<file path="src/rtl/otp_pkg.sv">
// Shared definitions for the OTP column programming controller.
// Holds the command mode codes, the electrical level encodings of every
// array bias line, the controller state enum and the bias phase enum.
// No ports; imported by the interface, bias decoder and top module.
package otp_pkg;

    // Command modes; 2'b10 and 2'b11 are no-ops.
    localparam logic [1:0] MODE_READ  = 2'b00;
    localparam logic [1:0] MODE_WRITE = 2'b01;

    // Plate line levels, two bits per column.
    localparam logic [1:0] PL_GND  = 2'b00;
    localparam logic [1:0] PL_MID  = 2'b01;
    localparam logic [1:0] PL_READ = 2'b10;
    localparam logic [1:0] PL_HIGH = 2'b11;

    // Bit line levels.
    localparam logic BL_GND = 1'b0;
    localparam logic BL_MID = 1'b1;

    // NMOS word line levels.
    localparam logic WLN_MID = 1'b0;
    localparam logic WLN_GND = 1'b1;

    // PMOS word line levels.
    localparam logic WLP_HIGH = 1'b0;
    localparam logic WLP_MID  = 1'b1;

    // Supply path select.
    localparam logic PRG_READ  = 1'b0;
    localparam logic PRG_WRITE = 1'b1;

    typedef enum logic [2:0] {
        ST_IDLE,
        ST_PROG,
        ST_DISCH,
        ST_VERIFY,
        ST_READ,
        ST_NEXT,
        ST_DONE
    } state_e;

    typedef enum logic [1:0] {
        PH_IDLE,
        PH_PROG,
        PH_READ
    } phase_e;

endpackage

</file>
<file path="src/rtl/otp_column_prog_ctrl_if.sv">
// Command/status bus of the OTP column controller.
// master: issues start/mode/column/data_in, observes busy/done/results.
// slave : the controller side.
//   start     - command strobe, accepted only while idle
//   mode      - 00 read, 01 write, others no-op
//   column    - target column
//   data_in   - bit i = 1 programs row i
//   busy/done - status; done is a one-cycle pulse
//   data_out  - read or verified bits
//   fail_mask - rows that never verified
//   error     - any fail or out-of-range column
interface otp_column_prog_ctrl_if #(
    parameter int A = 5,
    parameter int B = 5
);
    localparam int CW = (B > 1) ? $clog2(B) : 1;

    logic          start;
    logic [1:0]    mode;
    logic [CW-1:0] column;
    logic [A-1:0]  data_in;
    logic          busy;
    logic          done;
    logic [A-1:0]  data_out;
    logic [A-1:0]  fail_mask;
    logic          error;

    modport master (
        output start, mode, column, data_in,
        input  busy, done, data_out, fail_mask, error
    );

    modport slave (
        input  start, mode, column, data_in,
        output busy, done, data_out, fail_mask, error
    );

endinterface

</file>
<file path="src/rtl/otp_bias_gen.sv">
// Combinational decode of (phase, row, column) into the array bias lines.
//   phase - PH_IDLE / PH_PROG / PH_READ
//   row   - selected row
//   col   - selected column
//   pl    - plate lines, 2 bits per column
//   bl    - bit lines
//   wln   - NMOS word lines
//   wlp   - PMOS word lines
//   prg   - supply path select
module otp_bias_gen
    import otp_pkg::*;
#(
    parameter int A = 5,
    parameter int B = 5
) (
    input  phase_e                              phase,
    input  logic [((A > 1) ? $clog2(A) : 1)-1:0] row,
    input  logic [((B > 1) ? $clog2(B) : 1)-1:0] col,
    output logic [2*B-1:0]                      pl,
    output logic [B-1:0]                        bl,
    output logic [A-1:0]                        wln,
    output logic [A-1:0]                        wlp,
    output logic                                prg
);

    always_comb begin
        pl  = {B{PL_GND}};
        bl  = {B{BL_GND}};
        wln = {A{WLN_GND}};
        wlp = {A{WLP_MID}};
        prg = PRG_READ;
        case (phase)
            PH_PROG: begin
                prg = PRG_WRITE;
                // Unselected columns sit at MID to keep their cells unstressed.
                for (int j = 0; j < B; j++) begin
                    if (j == int'(col)) begin
                        pl[2*j +: 2] = PL_HIGH;
                        bl[j]        = BL_GND;
                    end else begin
                        pl[2*j +: 2] = PL_MID;
                        bl[j]        = BL_MID;
                    end
                end
                for (int i = 0; i < A; i++) begin
                    if (i == int'(row)) begin
                        wlp[i] = WLP_HIGH;
                        wln[i] = WLN_MID;
                    end
                end
            end
            PH_READ: begin
                for (int j = 0; j < B; j++) begin
                    if (j == int'(col)) begin
                        pl[2*j +: 2] = PL_READ;
                        bl[j]        = BL_MID;
                    end
                end
                for (int i = 0; i < A; i++) begin
                    if (i == int'(row)) begin
                        wlp[i] = WLP_MID;
                        wln[i] = WLN_MID;
                    end
                end
            end
            default: ;
        endcase
    end

endmodule

</file>
<file path="src/rtl/otp_column_prog_ctrl.sv">
// OTP column controller: reads or programs one full column of an A x B
// antifuse array. Writes run program / discharge / verify with bounded
// retries per cell; reads sample the sense circuit once per row.
//   clk                 - rising-edge clock
//   reset               - synchronous, active-low
//   bus                 - command/status interface (slave side)
//   output_read_circuit - sense result, 1 = cell programmed
//   PL/BL/WLN/WLP/PRG   - array bias lines, decoded from registered state
//   read_active         - high during READ and VERIFY windows
module otp_column_prog_ctrl
    import otp_pkg::*;
#(
    parameter int A         = 5,
    parameter int B         = 5,
    parameter int PROG_CYC  = 4,
    parameter int READ_CYC  = 2,
    parameter int MAX_RETRY = 3
) (
    input  logic                         clk,
    input  logic                         reset,
    otp_column_prog_ctrl_if.slave        bus,
    input  logic                         output_read_circuit,
    output logic [2*B-1:0]               PL,
    output logic [B-1:0]                 BL,
    output logic [A-1:0]                 WLN,
    output logic [A-1:0]                 WLP,
    output logic                         PRG,
    output logic                         read_active
);

    localparam int CW   = (B > 1) ? $clog2(B) : 1;
    localparam int RW   = (A > 1) ? $clog2(A) : 1;
    localparam int MAXC = (PROG_CYC > READ_CYC) ? PROG_CYC : READ_CYC;
    localparam int NW   = $clog2(MAXC + 1);
    localparam int TW   = $clog2(MAX_RETRY + 1);

    localparam logic [NW-1:0] PROG_LAST = NW'(PROG_CYC - 1);
    localparam logic [NW-1:0] READ_LAST = NW'(READ_CYC - 1);
    localparam logic [RW-1:0] ROW_LAST  = RW'(A - 1);
    localparam logic [TW-1:0] ATT_MAX   = TW'(MAX_RETRY);

    state_e        state_q,     state_d;
    logic [RW-1:0] row_q,       row_d;
    logic [TW-1:0] attempt_q,   attempt_d;
    logic [NW-1:0] cnt_q,       cnt_d;
    logic [CW-1:0] col_q,       col_d;
    logic [A-1:0]  din_q,       din_d;
    logic          is_wr_q,     is_wr_d;
    logic [A-1:0]  data_out_q,  data_out_d;
    logic [A-1:0]  fail_mask_q, fail_mask_d;
    logic          error_q,     error_d;

    logic [RW-1:0] nxt_row;
    phase_e        phase;

    assign nxt_row = row_q + 1'b1;

    always_comb begin
        state_d     = state_q;
        row_d       = row_q;
        attempt_d   = attempt_q;
        cnt_d       = cnt_q;
        col_d       = col_q;
        din_d       = din_q;
        is_wr_d     = is_wr_q;
        data_out_d  = data_out_q;
        fail_mask_d = fail_mask_q;
        error_d     = error_q;
        case (state_q)
            ST_IDLE: begin
                if (bus.start && (bus.mode == MODE_READ || bus.mode == MODE_WRITE)) begin
                    col_d       = bus.column;
                    din_d       = bus.data_in;
                    is_wr_d     = (bus.mode == MODE_WRITE);
                    row_d       = '0;
                    attempt_d   = TW'(1);
                    cnt_d       = '0;
                    data_out_d  = '0;
                    fail_mask_d = '0;
                    error_d     = 1'b0;
                    if (int'(bus.column) >= B) begin
                        // Out-of-range column: finish without touching the array.
                        error_d = 1'b1;
                        state_d = ST_DONE;
                    end else if (bus.mode == MODE_READ) begin
                        state_d = ST_READ;
                    end else if (bus.data_in[0]) begin
                        state_d = ST_PROG;
                    end else begin
                        state_d = ST_NEXT;
                    end
                end
            end
            ST_PROG: begin
                if (cnt_q == PROG_LAST) begin
                    cnt_d   = '0;
                    state_d = ST_DISCH;
                end else begin
                    cnt_d = cnt_q + 1'b1;
                end
            end
            ST_DISCH: begin
                cnt_d   = '0;
                state_d = ST_VERIFY;
            end
            ST_VERIFY: begin
                if (cnt_q == READ_LAST) begin
                    cnt_d = '0;
                    if (output_read_circuit) begin
                        data_out_d[row_q] = 1'b1;
                        state_d           = ST_NEXT;
                    end else if (attempt_q < ATT_MAX) begin
                        attempt_d = attempt_q + 1'b1;
                        state_d   = ST_PROG;
                    end else begin
                        fail_mask_d[row_q] = 1'b1;
                        state_d            = ST_NEXT;
                    end
                end else begin
                    cnt_d = cnt_q + 1'b1;
                end
            end
            ST_READ: begin
                if (cnt_q == READ_LAST) begin
                    cnt_d             = '0;
                    data_out_d[row_q] = output_read_circuit;
                    state_d           = ST_NEXT;
                end else begin
                    cnt_d = cnt_q + 1'b1;
                end
            end
            ST_NEXT: begin
                attempt_d = TW'(1);
                if (row_q == ROW_LAST) begin
                    error_d = |fail_mask_q;
                    state_d = ST_DONE;
                end else begin
                    row_d = nxt_row;
                    // Rows with nothing to program cost a single NEXT cycle.
                    if (!is_wr_q)            state_d = ST_READ;
                    else if (din_q[nxt_row]) state_d = ST_PROG;
                    else                     state_d = ST_NEXT;
                end
            end
            ST_DONE: state_d = ST_IDLE;
            default: state_d = ST_IDLE;
        endcase
    end

    always_ff @(posedge clk) begin
        if (!reset) begin
            state_q     <= ST_IDLE;
            row_q       <= '0;
            attempt_q   <= '0;
            cnt_q       <= '0;
            col_q       <= '0;
            din_q       <= '0;
            is_wr_q     <= 1'b0;
            data_out_q  <= '0;
            fail_mask_q <= '0;
            error_q     <= 1'b0;
        end else begin
            state_q     <= state_d;
            row_q       <= row_d;
            attempt_q   <= attempt_d;
            cnt_q       <= cnt_d;
            col_q       <= col_d;
            din_q       <= din_d;
            is_wr_q     <= is_wr_d;
            data_out_q  <= data_out_d;
            fail_mask_q <= fail_mask_d;
            error_q     <= error_d;
        end
    end

    // DISCH, NEXT and DONE all fall through to idle bias.
    always_comb begin
        phase = PH_IDLE;
        case (state_q)
            ST_PROG:   phase = PH_PROG;
            ST_VERIFY: phase = PH_READ;
            ST_READ:   phase = PH_READ;
            default:   phase = PH_IDLE;
        endcase
    end

    otp_bias_gen #(
        .A (A),
        .B (B)
    ) u_bias (
        .phase (phase),
        .row   (row_q),
        .col   (col_q),
        .pl    (PL),
        .bl    (BL),
        .wln   (WLN),
        .wlp   (WLP),
        .prg   (PRG)
    );

    assign read_active   = (state_q == ST_READ) || (state_q == ST_VERIFY);
    assign bus.busy      = (state_q != ST_IDLE);
    assign bus.done      = (state_q == ST_DONE);
    assign bus.data_out  = data_out_q;
    assign bus.fail_mask = fail_mask_q;
    assign bus.error     = error_q;

endmodule

</file>
<file path="src/flat_wrapper.sv">
// flat-port wrapper written by rule: the top's interface ports become plain ports
module otp_column_prog_ctrl_flat import otp_pkg::*;
#(
    parameter int A         = 5,
    parameter int B         = 5,
    parameter int PROG_CYC  = 4,
    parameter int READ_CYC  = 2,
    parameter int MAX_RETRY = 3
)
  (clk, reset, output_read_circuit, PL, BL, WLN, WLP, PRG, read_active, bus_start, bus_mode, bus_column, bus_data_in, bus_busy, bus_done, bus_data_out, bus_fail_mask, bus_error);
  otp_column_prog_ctrl_if #(.A(A), .B(B)) bus_i ();
  input  logic clk;
  input  logic reset;
  input  logic output_read_circuit;
  output logic [2*B-1:0] PL;
  output logic [B-1:0] BL;
  output logic [A-1:0] WLN;
  output logic [A-1:0] WLP;
  output logic PRG;
  output logic read_active;
  input wire logic [$bits(bus_i.start)-1:0] bus_start;
  input wire logic [$bits(bus_i.mode)-1:0] bus_mode;
  input wire logic [$bits(bus_i.column)-1:0] bus_column;
  input wire logic [$bits(bus_i.data_in)-1:0] bus_data_in;
  output wire logic [$bits(bus_i.busy)-1:0] bus_busy;
  output wire logic [$bits(bus_i.done)-1:0] bus_done;
  output wire logic [$bits(bus_i.data_out)-1:0] bus_data_out;
  output wire logic [$bits(bus_i.fail_mask)-1:0] bus_fail_mask;
  output wire logic [$bits(bus_i.error)-1:0] bus_error;
  assign bus_i.start = bus_start;
  assign bus_i.mode = bus_mode;
  assign bus_i.column = bus_column;
  assign bus_i.data_in = bus_data_in;
  assign bus_busy = bus_i.busy;
  assign bus_done = bus_i.done;
  assign bus_data_out = bus_i.data_out;
  assign bus_fail_mask = bus_i.fail_mask;
  assign bus_error = bus_i.error;
  otp_column_prog_ctrl #(.A(A), .B(B), .PROG_CYC(PROG_CYC), .READ_CYC(READ_CYC), .MAX_RETRY(MAX_RETRY)) u_core (.clk(clk), .reset(reset), .bus(bus_i), .output_read_circuit(output_read_circuit), .PL(PL), .BL(BL), .WLN(WLN), .WLP(WLP), .PRG(PRG), .read_active(read_active));
endmodule
</file>
<file path="config.mk">
export PLATFORM = ihp-sg13g2
export DESIGN_NAME = otp_column_prog_ctrl_flat
export DESIGN_NICKNAME = d
export VERILOG_FILES = /design/src/rtl/otp_pkg.sv /design/src/rtl/otp_column_prog_ctrl_if.sv /design/src/rtl/otp_bias_gen.sv /design/src/rtl/otp_column_prog_ctrl.sv /design/src/flat_wrapper.sv
export SDC_FILE = /design/constraint.sdc
export NUM_CORES = 1
export LEC_CHECK = 0
export BUFFER_PORTS_ARGS = -buffer_cell sg13g2_buf_2
export CAP_MARGIN = 25
export CORE_UTILIZATION = 55
export CTS_BUF_LIST = sg13g2_buf_8
export DETAILED_ROUTE_END_ITERATION = 8
export GPL_ROUTABILITY_DRIVEN = 1
export HOLD_SLACK_MARGIN = 0.03
export PLACE_DENSITY = 0.82
export SKIP_CTS_REPAIR_TIMING = 1
export SYNTH_ARGS = -nofsm -noshare
export SYNTH_HDL_FRONTEND = slang
export SYNTH_SLANG_ARGS = --single-unit
</file>
<file path="constraint.sdc">
create_clock -name clk -period 1.3 [get_ports clk]
set_input_delay 0.13 -clock clk [delete_from_list [all_inputs] [get_ports clk]]
set_output_delay 0.13 -clock clk [all_outputs]
set_load 0.02 [all_outputs]
</file>
==> results of run 1 <==
cells in the final DEF, fill, tap and decap left out, drive strengths merged:
cell	Yosys	routed
buf	19	88
nand2	48	48
o21ai	33	33
tiehi	1	31
dfrbpq	31	31
a21oi	17	17
nor2	17	17
nand3	16	16
nor3	13	13
inv	11	12
and2	11	11
mux2	10	10
nor2b	7	7
nand2b	6	6
a21o	5	5
nor4	4	4
a221oi	4	4
nand3b	3	3
nand4	3	3
and3	2	2
or2	2	2
a22oi	2	2
or4	1	1
or3	1	1
metal layers:
metal,global-route usage (%),up-vias
Metal1,-,1117
Metal2,23.4,960
Metal3,12.6,88
Metal4,0.376,0
Metal5,0,-
flip-flops by register name, summed over array words and instances, names as in the netlist:
register              flops
u_core.cnt_q              3
u_core.bus.data_out       5
u_core.state_q            3
u_core.col_q              3
u_core.is_wr_q            1
u_core.bus.fail_mask      5
u_core.bus.error          1
u_core.attempt_q          2
u_core.din_q              5
u_core.row_q              3
layout make-up:
type                       count  area (um2)  area share [%]
clock inverter                 1        5.44           0.116
timing repair buffer          79         677            14.4
clock buffer                   9         212            4.52
multi-input combinational    205        1990            42.3
sequential                    31        1520            32.4
inverter                      11        67.1            1.43
tie                           31         225            4.79
stage by stage:
step	instances	total power, uW	hold slack [ns]	TNS (ns)
floorplan	297	2520	0.216	0
global placement	355	2820	0.288	0
detailed placement	355	2850	0.292	0
CTS	365	3620	0.130	-0.223
global route	367	3850	0.131	0
finish	367	3650	0.136	0
critical path, delay by kind of cell, from the launching register on:
kind            cells  cell delay (ns)
simple gates        2             0.37
flops               1             0.26
compound gates      1             0.17
buf+inv             2             0.25
kinds of logic (layout without fill, tap and decap cells):
logic type,count (synthesis),count (layout),synth area share (%)
AO/OA/AOI/OAI,61,61,16.1
other,1,31,0.192
buffers and inverters,30,100,7.53
flip-flops,31,31,40.1
multiplexers,10,10,4.80
AND/OR/NAND/NOR,134,134,31.3
path summary, 6_finish.rpt:
kind                                             start                              endpoint  slack (ns)  cells after the start
setup / recovery        u_core.state_q[0]$_SDFFE_PN0P_        u_core.state_q[2]$_SDFFE_PN0P_        0.09                      5
hold / removal                          bus_data_in[2]          u_core.din_q[2]$_SDFFE_PN0P_        0.14                      3
setup reg to reg        u_core.state_q[0]$_SDFFE_PN0P_        u_core.state_q[2]$_SDFFE_PN0P_        0.09                      5
hold reg to reg   u_core.bus.fail_mask[2]$_SDFFE_PN0P_  u_core.bus.fail_mask[2]$_SDFFE_PN0P_        0.30                      2
power groups by stage:
| stage | clock [uW] | sequential [uW] | combinational, uW |
|---|---|---|---|
| final | 768 | 1540 | 1340 |
| after global routing | 828 | 1550 | 1470 |
| after CTS | 776 | 1540 | 1310 |
| after detailed placement | 0 | 1550 | 1300 |
| after global placement | 0 | 1540 | 1280 |
| after floorplan | 0 | 1510 | 1010 |
==> impl_metrics.toml, run 1 <==
[cells_and_area]
stdcell_area_um2 = 4690
n_fill_cell = 334
antennaDiodeCount = 0
drive_above_1_share_pct = 22.9
utilization_pct = 71.6
final_nets = 382
area_delta_synth_final_pct = 24.1

[drt]
wl_per_cell_um = 22.9
wl_metal3_um = 3580
vias_per_cell = 5.90
wl_metal4_um = 527
drtAntennaViolNets = 0
drt-metal2-wl_um = 4280
num_vias = 2165
drt-pass1-iter-count = 4
dr.max_layer_used = "Metal4"
drc = 0
routed_wl_um = 8390
drt_iter0_drc = 165

[worst_setup_path]
crit_type = "register to register"
cpPeakStageDelay_ns = 0.26
end_kind = "register"
critPathRequiredTime_ns = 1.32
cp-start-kind = "register"
worstPathMaxFanout = 8
crit_chain = "buf_2, inv_1, nor3_2, nand3_1, a221oi_1"
cpMaxStageDelayCell = "dfrbpq_1"
worst_ep_arrival_time_ns = 1.23

[global_route]
grt_pass1_wl_um = 13500
grt_antenna_before_repair = 0
grt_pass1_vias = 2199
grt_use_total_pct = 8.74
grt-ovfl-total = 0
grt_max_degree = 9

[sta]
setup_viol = 0
rsz0062_at_grt = "false"
drv_fanout = 0
hold_viol_final = 0
tightestPinTransition_ns = 0.321
finClkSkew_ns = 0.00262
relSlewSlack_pct = 87.2
fmax_mhz = 828
fin_ws_ns = 0.0922
min_period_ns = 1.21
finalMaxSlewViolations = 0
fin_crit_sh_pct = 92.9

[floorplanning]
rows = 21
coreArea_um2 = 6550
io_pins = 54
dieArea_um2 = 13900
fp.dieH_um = 118
chipWidth_um = 118
tap_cells = 0
start_util_pct = 57.7

[logic_synthesis]
ys.warnings.count = 1
synthTopCellsByArea = "dfrbpq_1, nand2_1, o21ai_1"
ys_types = 33
syn_inst = 267
netlist.area_leader.share_pct = 40.1
synthMostInstantiatedCell = "nand2_1"
avgSynthCellArea_um2 = 14.2
netlist_area_um2 = 3780
synth_top_area_cell = "dfrbpq_1"
ys_seq_area_share_pct = 40.1
synthTopCellsByCount = "nand2_1, o21ai_1, dfrbpq_1, nand3_1"
ys_ff_latch = 31
synthFlopType = "dfrbpq_1"

[cts]
cts_max_level = 3
cts_inserted_buffers = 9
clkLatencyLatePin_ns = 0.17
cts.root.buffer_cell = "buf_8"
clockBufferDepth = 2
cts_tree = "built"
path_clk_slew_ns = 0.02
cts.sink_count = 31

[pwr]
pwr-share-seq_pct = 42.2
combinationalPowerShare_pct = 36.8
peakVddDrop_mv = 6.59
leakage_uw = 0.139
switching_power_uw = 1210
p_int_uw = 2440
clkPwrFrac_pct = 21.0
switching_share_pct = 33.0
power_density_nw_per_um2 = 778

[min_path]
hp-class = "input port to register"

[outcome]
status = "complete, no violations"

[flow_run]
drv_cap = 0

[place]
routabilityCongestion = 0.577
dpl_cell_area_um2 = 4440
pre_cts_slack_ns = 0.0650
port_buffers = 53
hpwl_um = 6780
(Power assumes the default switching activity.)
==> run 2: changes to the inputs <==
PLACE_DENSITY = 0.81   (was 0.82)
SYNTH_HIERARCHICAL = 1   (was unset)
TNS_END_PERCENT = 10   (was unset)
==> impl_metrics.toml, run 2 <==
[sta]
tightestPinTransition_ns = 0.291
min_period_ns = 1.35
setup_viol = 6
rsz0062_at_grt = "true"
finClkSkew_ns = 0.00360
relSlewSlack_pct = 88.4
fmax_mhz = 739
fin_ws_ns = -0.0527
fin_crit_sh_pct = 104
hold_viol_final = 0
drv_fanout = 0
finalMaxSlewViolations = 0

[cts]
cts_max_level = 3
clkLatencyLatePin_ns = 0.17
cts.sink_count = 31
cts_inserted_buffers = 9
cts_tree = "built"
clockBufferDepth = 2
cts.root.buffer_cell = "buf_8"
path_clk_slew_ns = 0.03

[logic_synthesis]
avgSynthCellArea_um2 = 13.8
synthTopCellsByCount = "dfrbpq_1, o21ai_1, a21oi_1, nand2_1, nor2_1"
netlist.area_leader.share_pct = 38.4
synthFlopType = "dfrbpq_1"
synthTopCellsByArea = "dfrbpq_1, o21ai_1, a21oi_1"
ys_types = 34
ys_seq_area_share_pct = 38.4
ys.warnings.count = 5
netlist_area_um2 = 3950
synth_top_area_cell = "dfrbpq_1"
syn_inst = 287
ys_ff_latch = 31

[outcome]
violations = "negative setup slack"
status = "complete, but fails checks"

[cells_and_area]
drive_above_1_share_pct = 22.2
final_cells = 410
area_delta_synth_final_pct = 30.5
final_common_cell = "buf_2"
final_nets = 419
final_cell_mix = "buf_2, buf_1, o21ai_1, tiehi, nand2_1"
antennaDiodeCount = 0
multiInputGateArea_um2 = 2080
seqCellArea_um2 = 1520
n_fill_cell = 350
utilization_pct = 73.4

[pwr]
leakage_uw = 0.146
totalPowerFinal_uw = 4590
power_density_nw_per_um2 = 890
peakVddDrop_mv = 9.66

[global_route]
grt-ovfl-total = 0
grt_use_total_pct = 8.49
grt_pass1_wl_um = 13700
grt_max_degree = 9
grt_pass1_vias = 2219
grt_antenna_before_repair = 0

[drt]
num_vias = 2379
wl_metal4_um = 385
drc = 0
wl_per_cell_um = 21.7
wl_metal3_um = 3860
drt_iter0_drc = 139
drt-metal2-wl_um = 4640
vias_per_cell = 5.80
drtAntennaViolNets = 0
routed_wl_um = 8880
drt-pass1-iter-count = 4
dr.max_layer_used = "Metal4"

[worst_setup_path]
crit_type = "register to output pin"
end_kind = "output pin"
worstPathMaxFanout = 6
cp-start-kind = "register"
worst_ep_arrival_time_ns = 1.22
critPathRequiredTime_ns = 1.17

[flow_run]
drv_cap = 0

[floorplanning]
tap_cells = 0
fp.dieH_um = 120
dieArea_um2 = 14300
rows = 22
start_util_pct = 56.2
io_pins = 54
chipWidth_um = 120
coreArea_um2 = 7030

[place]
hpwl_um = 6840
routabilityCongestion = 0.477
pre_cts_slack_ns = 0.0213
port_buffers = 53
dp.cells = 383

[min_path]
hp-class = "input port to register"
[run 2: stage by stage]
step | area [um2] | hold slack (ns) | TNS, ns
detailed placement | 4710 | 0.279 | 0
floorplan | 4180 | 0.236 | -0.520
global placement | 4710 | 0.277 | 0
finish | 5150 | 0.140 | -0.149
CTS | 4960 | 0.134 | -1.86
global route | 5150 | 0.142 | -1.29
[run 2: logic make-up after synthesis]
group / Yosys count / share of synthesized area, %
xor gates and xnor gates: 2 / 0.735
DFF: 31 / 38.4
AOI/OAI and AO/OA: 69 / 16.9
and+or+nand+nor: 128 / 28.8
buffers and inverters: 45 / 9.14
muxes: 11 / 5.79
other: 1 / 0.184
[run 2: area by class of cell]
class                   instances  share of cell area [%]
flip-flops and latches         31                    29.6
tie cells                      31                    4.36
repair buffers                101                    18.5
multi-input cells             210                    40.4
clock inverters                 7                   0.739
inverters                      21                    2.25
clock buffers                   9                    4.12
[run 2: final timing paths]
check	startpoint	end	slack, ns	cells past startpoint
max	u_core/state_q[0]$_SDFFE_PN0P_	BL[3]	-0.05	9
min	bus_column[1]	u_core/col_q[1]$_SDFFE_PN0P_	0.14	3
max reg2reg	u_core/state_q[2]$_SDFFE_PN0P_	u_core/attempt_q[1]$_SDFFE_PN0P_	0.04	6
min reg2reg	u_core/bus.data_out[1]$_SDFFE_PN0P_	u_core/bus.data_out[1]$_SDFFE_PN0P_	0.28	2
[run 2: metal layers]
metal | vias up | GRT usage, %
Metal1 | 1217 | -
Metal4 | 0 | 0.333
Metal2 | 1091 | 21.9
Metal3 | 71 | 12.8
Metal5 | - | 0
[run 2: where the power goes]
group          switching (uW)  internal (uW)  total (uW)
registers                86.5           1500        1580
clock network             293            523         816
logic                    1180           1000        2190
total                    1560           3030        4590
[run 2: critical path, cell delays in order, from the launching register on]
cell	delay [ns]
dfrbpq_2	0.19
or2_1	0.12
o21ai_1	0.09
buf_2	0.11
buf_2	0.08
nor2b_2	0.06
buf_1	0.09
buf_2	0.08
mux2_2	0.14
buf_8	0.08
